--- src/rtl/adder_pipe_nbit.sv ---
// adder_pipe_nbit: pipelined add/sub with valid/ready flow control and overflow policy; define ADDER_SATURATE_EN to enable saturation
module adder_pipe_nbit #(
  parameter int WIDTH  = 8,
  parameter int STAGES = 2
) (
  input  logic             clk,
  input  logic             rst,
  input  logic             in_valid,
  output logic             in_ready,
  input  logic [WIDTH-1:0] a,
  input  logic [WIDTH-1:0] b,
  input  logic             sub,
  input  logic [1:0]       ovf_mode,
  output logic             out_valid,
  input  logic             out_ready,
  output logic [WIDTH-1:0] sum,
  output logic             carry,
  output logic             overflow
);
  localparam int C = WIDTH / STAGES;
  logic             adv;
  logic [WIDTH-1:0] bx;
  assign adv      = !out_valid || out_ready;
  assign in_ready = adv;
  assign bx       = b ^ {WIDTH{sub}};
  if (WIDTH < 2 || STAGES < 1 || WIDTH % STAGES != 0) begin : g_bad
    $error("adder_pipe_nbit: WIDTH must be >= 2 and a multiple of STAGES");
  end
  for (genvar k = 0; k < STAGES; k++) begin : g_stg
    localparam int HW = WIDTH - k * C;
    logic               v_i;
    logic               c_i;
    logic [1:0]         m_i;
    logic [HW-1:0]      ah_i;
    logic [HW-1:0]      bh_i;
    logic [C:0]         r;
    logic [(k+1)*C-1:0] s_d;
    assign r = {1'b0, ah_i[C-1:0]} + {1'b0, bh_i[C-1:0]} + {{C{1'b0}}, c_i};
    if (k == 0) begin : g_src
      assign v_i  = in_valid;
      assign c_i  = sub;
      assign m_i  = ovf_mode;
      assign ah_i = a;
      assign bh_i = bx;
      assign s_d  = r[C-1:0];
    end else begin : g_src
      assign v_i  = g_stg[k-1].g_reg.v_q;
      assign c_i  = g_stg[k-1].g_reg.c_q;
      assign m_i  = g_stg[k-1].g_reg.m_q;
      assign ah_i = g_stg[k-1].g_reg.ah_q;
      assign bh_i = g_stg[k-1].g_reg.bh_q;
      assign s_d  = {r[C-1:0], g_stg[k-1].g_reg.s_q};
    end
    if (k < STAGES - 1) begin : g_reg
      logic               v_q;
      logic               c_q;
      logic [1:0]         m_q;
      logic [HW-C-1:0]    ah_q;
      logic [HW-C-1:0]    bh_q;
      logic [(k+1)*C-1:0] s_q;
      // carry the partial sum, chunk carry and still-unused operand bits forward
      always_ff @(posedge clk or posedge rst)
        if (rst) begin
          v_q  <= 1'b0;
          c_q  <= 1'b0;
          m_q  <= '0;
          ah_q <= '0;
          bh_q <= '0;
          s_q  <= '0;
        end else if (adv) begin
          v_q  <= v_i;
          c_q  <= r[C];
          m_q  <= m_i;
          ah_q <= ah_i[HW-1:C];
          bh_q <= bh_i[HW-1:C];
          s_q  <= s_d;
        end
    end else begin : g_out
      logic             ovf_d;
      logic [WIDTH-1:0] sum_d;
      logic             v_q;
      logic             c_q;
      logic             o_q;
      logic [WIDTH-1:0] s_q;
      assign ovf_d = (ah_i[C-1] == bh_i[C-1]) && (r[C-1] != ah_i[C-1]);
`ifdef ADDER_SATURATE_EN
      assign sum_d = (!ovf_d || m_i[0] == m_i[1]) ? s_d :
                     m_i[0] ? '0 : {ah_i[C-1], {(WIDTH-1){!ah_i[C-1]}}};
`else
      assign sum_d = (ovf_d && m_i[0] != m_i[1]) ? '0 : s_d;
`endif
      // result register: policy-adjusted sum with raw arithmetic flags
      always_ff @(posedge clk or posedge rst)
        if (rst) begin
          v_q <= 1'b0;
          c_q <= 1'b0;
          o_q <= 1'b0;
          s_q <= '0;
        end else if (adv) begin
          v_q <= v_i;
          c_q <= r[C];
          o_q <= ovf_d;
          s_q <= sum_d;
        end
    end
  end
  assign out_valid = g_stg[STAGES-1].g_out.v_q;
  assign sum       = g_stg[STAGES-1].g_out.s_q;
  assign carry     = g_stg[STAGES-1].g_out.c_q;
  assign overflow  = g_stg[STAGES-1].g_out.o_q;
endmodule

--- config.mk ---
export PLATFORM = ihp-sg13g2
export DESIGN_NAME = adder_pipe_nbit
export DESIGN_NICKNAME = d
export VERILOG_FILES = /design/src/rtl/adder_pipe_nbit.sv
export SDC_FILE = /design/constraint.sdc
export NUM_CORES = 1
export LEC_CHECK = 0
export ABC_AREA = 1
export BUFFER_PORTS_ARGS = -buffer_cell sg13g2_buf_2
export CAP_MARGIN = 5
export CORE_ASPECT_RATIO = 2
export CORE_MARGIN = 22
export CORE_UTILIZATION = 30
export CTS_CLUSTER_DIAMETER = 80
export CTS_CLUSTER_SIZE = 4
export DETAILED_ROUTE_END_ITERATION = 7
export HOLD_SLACK_MARGIN = 0.02
export PLACE_DENSITY = 0.55
export SYNTH_ARGS = -nofsm -noshare
export SYNTH_HDL_FRONTEND = slang
export SYNTH_SLANG_ARGS = --single-unit
--- constraint.sdc ---
create_clock -name clk -period 2.3 [get_ports clk]
set_input_delay 0.23 -clock clk [delete_from_list [all_inputs] [get_ports clk]]
set_output_delay 0.23 -clock clk [all_outputs]
set_load 0.01 [all_outputs]
==> flow_summary_export.csv, run 1 <==
group,metric,value,unit
grt,antenna_found_initial,0,
critical_path,worst_setup_path_start_kind,"flop",
route,post_drt_via_cell_ratio,4.960,
clocking,cts_num_sinks,27,
synthesis,ys_warn_count,1,
pwr,p_comb_share,23.1,%
critical_path,path_type_of_the_worst_setup_path,"reg -> reg",
pwr,p_sw,0.0002822,W
grt,maximum_number_of_pins_on_one_net_before_global_route_repair,9,
pwr,power-per-cell-area,426.2,mW/mm²
sta,tightestPinTransition,455.3,ps
placement,postPlaceCellArea,0.002908,mm²
die,initial_utilization,30.87,%
synthesis,post_synth_main_area_contributors,"dfrbpq_1, nand2_1, nand2_2",
clocking,clock_tree_from_tritoncts,"done",
clocking,cts.hold.buffers_added,0,
grt,grt_pass1_vias,1070,
sta,drv_fanout,0,
synthesis,postSynthRegisterBits,27,
critical_path,arrival,1440,ps
final_layout,flow.area_growth_from_synthesis,14.46,%
route,detailroute.via_count,997,
route,dr.first_iter.drc_count,15,
clocking,cts_setup_buffers,0,
critical_path,timing.critical_path.to_type,"flop",
critical_path,worst_r2r_setup_slack,950,ps
route,wl_per_cell,20.62,µm
synthesis,post_synthesis_sequential_area_ratio,50.70,%
sta,drv_slew,0,
synthesis,synthDominantCellAreaShare,50.70,%
synthesis,syn_area_per_cell,16.41,µm²
final_layout,post-route-cell-area,0.002987,mm²
run,max_cap_violations,0,
route,antenna_violating_nets_post_route,0,
clocking,post_cts.resized_instances,0,
route,wirelength,4145,µm
synthesis,synth_top_flop_cell,"dfrbpq_1",
pwr,totalPowerFinal,0.001273,W
synthesis,synth.distinct_cells,22,
die,pin_count,35,
sta,timing.fmax,738.3,MHz
synthesis,syn_nets,182,
final_layout,antenna_cells_inserted,0,
pwr,power.switching_fraction,22.17,%
grt,grt_util_all_layers,3.286,%
worst_hold_path,min_from,"in_valid",
final_layout,filler_free_cell_count_of_the_finished_design,201,
sta,final.period_utilization,58.89,%
critical_path,timing.critical_path.required,2380,ps
sta,finalHoldViolations,0,
die,num_tap_cells,0,
clocking,clock_tree_buffer_depth,2,
final_layout,share_of_post_route_cells_with_drive_strength_above_1,30.35,%
clocking,clock_tree.htree_level_count,2,
die,die-height,175.9,µm
grt,gr-total-overflow,0,
pwr,internal_power_consumption,0.0009903,W
pwr,vdd.ir_drop.worst,2.486,mV
sta,maxSlewHeadroom,81.84,%
die,core.rowCount,34,
route,dr.pass1.iters,2,
placement,post_dp_hpwl,3494,µm
synthesis,mappedNetlistArea,0.002609,mm²
die,die_area,0.01934,mm²
final_layout,design.final.nets,225,
sta,tns,0,ps
critical_path,startpoint,"g_stg[0].g_reg.bh_q[0]",
sta,grt_setup_unrepaired,"false",
pwr,leakagePower,346.5,nW
clocking,clk_pin_slew_worst_paths,50,ps
pwr,clkPwrFrac,13.7,%
worst_hold_path,hold_path_class,"in -> reg",
route,post-route-drc-count,0,
critical_path,crit_fanout,8,
clocking,cts.root.buffer_cell,"buf_4",
placement,dpl.cell_count,195,
synthesis,netlist_instances,159,
sta,timing.clock.skew,4.276,ps
outcome,outcome,"complete, no violations",
sta,min_period,1354,ps
sta,hold_ws,212.1,ps
die,core_area,0.008451,mm²
critical_path,crit-reg2reg-launch,"g_stg[0].g_reg.bh_q[0]",
clocking,clk-insertion-delay-late,200,ps
placement,routabilityCongestion,0.4925,
grt,grt_pass1_wl,6688,µm
die,die_x,109.9,µm
synthesis,post-synth-top-area-cell,"dfrbpq_1",
synthesis,synth.top_cells.by_count,"dfrbpq_1, nand2_1, nand2_2",
placement,numPortBuffers,34,
clocking,cts_inserted_buffers,5,
sta,finalSetupViolations,0,
pwr,power_frac_seq,63.2,%
==> worst max-delay path, cell delays in order (launching register included) <==
cell,delay (ps)
dfrbpq_1,210
nor2_2,50
o21ai_1,160
nand2_2,80
nand2_2,50
nand2_2,70
nand3_1,80
nand3_1,400
nand2_2,110
nand2_2,50
==> metal layers <==
metal | wire [µm] | global-route usage [%]
Metal4 | 3 | 0
Metal3 | 1526 | 4.320
Metal2 | 2615 | 9.544
Metal5 | 0 | 0
==> power groups by stage <==
stage | Clock (W) | Sequential, W | Combinational, W
floorplan | 0 | 0.000823 | 0.000193
global placement | 0 | 0.000812 | 0.000301
detailed placement | 0 | 0.000815 | 0.000302
CTS | 0.000181 | 0.000807 | 0.000302
global route | 0.000200 | 0.000813 | 0.000334
finish | 0.000174 | 0.000805 | 0.000294
==> cells in the final DEF, fill, tap and decap left out, types with 7 or more instances in the layout <==
| master | instances |
|---|---|
| dfrbpq_1 | 27 |
| buf_1 | 9 |
| a21oi_1 | 7 |
| xnor2_1 | 9 |
| nand3_1 | 7 |
| nor2_1 | 8 |
| buf_2 | 34 |
| nand2_2 | 18 |
| nand2_1 | 27 |
| inv_1 | 11 |
| o21ai_1 | 14 |
==> sequential cells by signal, summed over array words and instances (netlist names) <==
register / cells
out_valid: 1
g_stg.g_reg.c_q: 1
g_stg.g_reg.bh_q: 4
g_stg.g_reg.v_q: 1
overflow: 1
g_stg.g_reg.s_q: 4
g_stg.g_reg.ah_q: 4
sum: 8
carry: 1
g_stg.g_reg.m_q: 2
==> path summary, 6_finish.rpt <==
check,cells after the start,endpoint
worst max-delay path,9,sum[7]
worst min-delay path,3,g_stg[0].g_reg.v_q
worst max register to register,9,sum[7]
worst min register to register,2,g_stg[0].g_reg.s_q[3]
max in group asynchronous,4,sum[4]
min in group asynchronous,2,g_stg[0].g_reg.v_q
==> final cells by class <==
cell class,count,area [µm²]
fillers,601,5465
flip-flops and latches,27,1323
multi-input cells,114,1147
repair buffers,43,373.8
clock buffers,5,72.58
inverters,11,65.32
clock inverters,1,5.443
==> logic make-up after synthesis <==
| group | after synthesis | synth area share [%] |
|---|---|---|
| AND/OR/NAND/NOR | 73 | 24.83 |
| flip-flops | 27 | 50.70 |
| AO/OA/AOI/OAI | 22 | 7.718 |
| buffers and inverters | 18 | 5.355 |
| XOR/XNOR | 13 | 7.232 |
| multiplexers | 6 | 4.173 |
==> stage by stage <==
| step | setup WS [ps] | util (%) |
|---|---|---|
| final | 945.6 | 35.34 |
| after CTS | 925.3 | 35.34 |
| after floorplan | 1301 | - |
| after detailed placement | 943.8 | 34.41 |
| after global routing | 802.4 | 35.34 |
| after global placement | 971.8 | 34.41 |
No activity file was read; power rests on OpenSTA's default activity.
==> inputs of run 2 (changes only) <==
--- a/config.mk
+++ b/config.mk
@@ -5,7 +5,7 @@
 export SDC_FILE = /design/constraint.sdc
 export NUM_CORES = 1
 export LEC_CHECK = 0
-export ABC_AREA = 1
+export ABC_AREA = 0
 export BUFFER_PORTS_ARGS = -buffer_cell sg13g2_buf_2
 export CAP_MARGIN = 5
 export CORE_ASPECT_RATIO = 2
@@ -15,7 +15,7 @@
 export CTS_CLUSTER_SIZE = 4
 export DETAILED_ROUTE_END_ITERATION = 7
 export HOLD_SLACK_MARGIN = 0.02
-export PLACE_DENSITY = 0.55
+export PLACE_DENSITY = 0.57
 export SYNTH_ARGS = -nofsm -noshare
 export SYNTH_HDL_FRONTEND = slang
 export SYNTH_SLANG_ARGS = --single-unit
==> constraint.sdc (replaced) <==
create_clock -name clk -period 1.2 [get_ports clk]
set_input_delay 0.12 -clock clk [delete_from_list [all_inputs] [get_ports clk]]
set_output_delay 0.12 -clock clk [all_outputs]
set_load 0.01 [all_outputs]
==> run 2 against run 1 <==
  * Hold slack lost 140 ps
  * Synthesized cell count is 6.9% higher
  * Cell count increased by 13%
  * Design area up 12%
  * Non-clock buffer count grew 16
  * Fmax grew 18%
  * Clock power is 100% higher
  * Via count grew 30%
  * Global-route usage up 0.72 points
==> flow_summary_export.csv, run 2 <==
group,metric,value,unit
outcome,outcome,"complete, no violations",
final_layout,num-fill-cells,628,
final_layout,post-route-cell-area,0.003342,mm²
synthesis,post_synthesis_sequential_area_ratio,47.09,%
route,wirelength,5491,µm
clocking,cts.hold.buffers_added,0,
synthesis,post-synth-top-count-cell,"dfrbpq_1",
route,dr.first_iter.drc_count,39,
critical_path,critPathBufInv,0,
critical_path,crit_path_frequent_cell,"o21ai_1",
clocking,clock_tree_from_tritoncts,"done",
die,initial_utilization,30.28,%
placement,routabilityCongestion,0.4895,
critical_path,crit-reg2reg-launch,"g_stg[0].g_reg.ah_q[0]",
sta,maxSlewHeadroom,90.60,%
synthesis,mappedNetlistArea,0.002809,mm²
sta,timing.fmax,869.8,MHz
final_layout,final_common_cell,"buf_2",
grt,gr-total-overflow,0,
placement,numPortBuffers,34,
final_layout,final-seq-area,0.001326,mm²
grt,grt_pass1_vias,1266,
placement,post_dp_hpwl,4532,µm
route,post_drt_via_cell_ratio,5.702,
die,core.rowCount,36,
clocking,cts_inserted_buffers,5,
worst_hold_path,hold_path_class,"in -> reg",
synthesis,synth.distinct_cells,29,
final_layout,filler_free_cell_count_of_the_finished_design,228,
die,die-height,180.8,µm
final_layout,share_of_post_route_cells_with_drive_strength_above_1,23.25,%
synthesis,post_synth_main_area_contributors,"dfrbpq_1, xnor2_1, o21ai_1",
worst_hold_path,min_from,"a[6]",
die,die_area,0.02033,mm²
critical_path,slowest_stage,"dfrbpq_2",
route,detailroute.via_count,1300,
sta,worst_slack,50.36,ps
placement,pre_cts_slack,8.330,ps
critical_path,worst_setup_path_start_kind,"flop",
final_layout,layout.cells.most_common_list,"buf_2, dfrbpq_1, nand2_1",
critical_path,arrival,1240,ps
synthesis,syn_nets,193,
route,post-route-drc-count,0,
worst_hold_path,timing.hold.worst_path_depth,3,
grt,antenna_found_initial,0,
grt,grt_pass1_wl,8330,µm
die,die_x,112.4,µm
synthesis,post-synth-top-area-cell,"dfrbpq_1",
sta,drv_slew,0,
sta,final.period_utilization,95.80,%
worst_hold_path,whs_endpoint,"g_stg[0].g_reg.ah_q[2]",
pwr,vdd.ir_drop.worst,3.534,mV
pwr,power-per-cell-area,763.1,mW/mm²
route,antenna_violating_nets_post_route,0,
critical_path,crit_fanout,4,
clocking,clock_tree_buffer_depth,2,
clocking,clk-insertion-delay-late,200,ps
pwr,totalPowerFinal,0.002550,W
critical_path,peak_per_stage_delay_on_the_critical_path,220,ps
sta,finalHoldViolations,0,
grt,grt_util_all_layers,4.001,%
synthesis,ys_warn_count,1,
critical_path,reg2reg_depth,6,
run,max_cap_violations,0,
clocking,clock_tree.htree_level_count,2,
critical_path,crit_path_cell_trace,"a21oi_2 -> o21ai_1 -> nand2_2 -> o21ai_1 -> mux2_2 -> a21o_1",
sta,tightestPinTransition,235.7,ps
sta,drv_fanout,0,
synthesis,postSynthRegisterBits,27,
clocking,cts.root.buffer_cell,"buf_4",
synthesis,synth_top_flop_cell,"dfrbpq_1",
route,wl_per_cell,24.08,µm
critical_path,timing.critical_path.to_type,"flop",
final_layout,area_taken_by_multi_input_logic_gates,0.001388,mm²
critical_path,timing.critical_path.max_delay_family,"compound AO/OA/AOI/OAI gates",
sta,grt_setup_unrepaired,"true",
synthesis,syn_area_per_cell,16.52,µm²
sta,tns,0,ps
final_layout,antenna_cells_inserted,0,
die,pin_count,35,
clocking,clk_pin_slew_worst_paths,50,ps
final_layout,largest_reg_flops,8,
pwr,leakagePower,382.0,nW
critical_path,timing.critical_path.required,1290,ps
placement,postPlaceCellArea,0.003213,mm²
synthesis,synth.top_cells.by_count,"dfrbpq_1, nand2_1, o21ai_1",
sta,timing.clock.skew,4.120,ps
critical_path,path_type_of_the_worst_setup_path,"reg -> reg",
sta,min_period,1150,ps
critical_path,worstReg2RegEnd,"overflow",
final_layout,flow.area_growth_from_synthesis,18.99,%
synthesis,netlist_instances,170,
grt,maximum_number_of_pins_on_one_net_before_global_route_repair,9,
route,dr.pass1.iters,4,
final_layout,design.final.nets,252,
clocking,cts_num_sinks,27,
placement,dpl.cell_count,219,
die,num_tap_cells,0,
die,core_area,0.009275,mm²
critical_path,worst_r2r_setup_slack,50,ps
synthesis,synthDominantCellAreaShare,47.09,%
sta,finalSetupViolations,0,
run 2: changes by cell type in the layout (fill, tap and decap cells not counted), sizes merged, moves of 3 or more:
cell and change:
inv -3, nor2b -4, o21ai +6, nand4 +3, nand2 -22, nand3 -4
a21o +5, xnor2 +5, xor2 +4, buf +16, nor2 +4, nor4 +3
nor3 +7, mux2 +4
run 2: how the worst max path moves through the flow:
stage | start | end | slack [ps] | cells after the start
after floorplan | g_stg[0].g_reg.c_q | overflow | 100 | 6
after global placement | g_stg[0].g_reg.ah_q[0] | overflow | 40 | 6
after detailed placement | g_stg[0].g_reg.ah_q[0] | overflow | 8 | 6
after CTS | g_stg[0].g_reg.c_q | overflow | 20 | 6
after global routing | g_stg[0].g_reg.ah_q[0] | overflow | -10 | 6
final | g_stg[0].g_reg.ah_q[0] | overflow | 50 | 6
run 2: worst reg2reg max path: stages, from the launching register on:
cell and delay (ps):
dfrbpq_2 220, a21oi_2 90, o21ai_1 140, nand2_2 80, o21ai_1 190, mux2_2 230
a21o_1 100
run 2: cell families (layout without fill, tap and decap cells):
family,count (synthesis),count (layout),synth area share [%]
buffers and inverters,15,73,4.005
AOI/OAI and AO/OA,33,33,11.89
xor gates and xnor gates,22,22,11.37
muxes,10,10,6.525
DFF,27,27,47.09
and+or+nand+nor,63,63,19.12
run 2: layout make-up:
type / count / area share (%)
multi-input combinational: 128 / 41.53
inverter: 8 / 1.357
clock inverter: 1 / 0.1629
timing repair buffer: 59 / 15.09
sequential: 27 / 39.69
clock buffer: 5 / 2.172
run 2: through the flow:
step | util [%] | hold WS (ps)
final | 36.03 | 71.37
after global placement | 34.64 | 272.0
after detailed placement | 34.64 | 277.0
after CTS | 35.58 | 62.20
after floorplan | - | 215.6
after global routing | 36.03 | 55.16
run 2: what timing repair did:
item / CTS / global route
pin swaps: 2 / 4
setup buffers: 1 / 2
endpoints found under the setup margin: 1 / 9
resized for setup: 1 / 5
run 2: where the power goes:
group	total [W]	internal (W)	switching (W)
combinational	0.000623	0.000313	0.000310
clock	0.000355	0.000157	0.000198
sequential	0.00157	0.00149	0.0000871
total	0.00255	0.00196	0.000595
run 2: metal layers:
metal   routed length (µm)  track usage (%)  share of wire (%)
Metal5                   0                0                  0
Metal4                 188                0                3.4
Metal3                1716            4.700                 31
Metal2                3585            12.19                 65
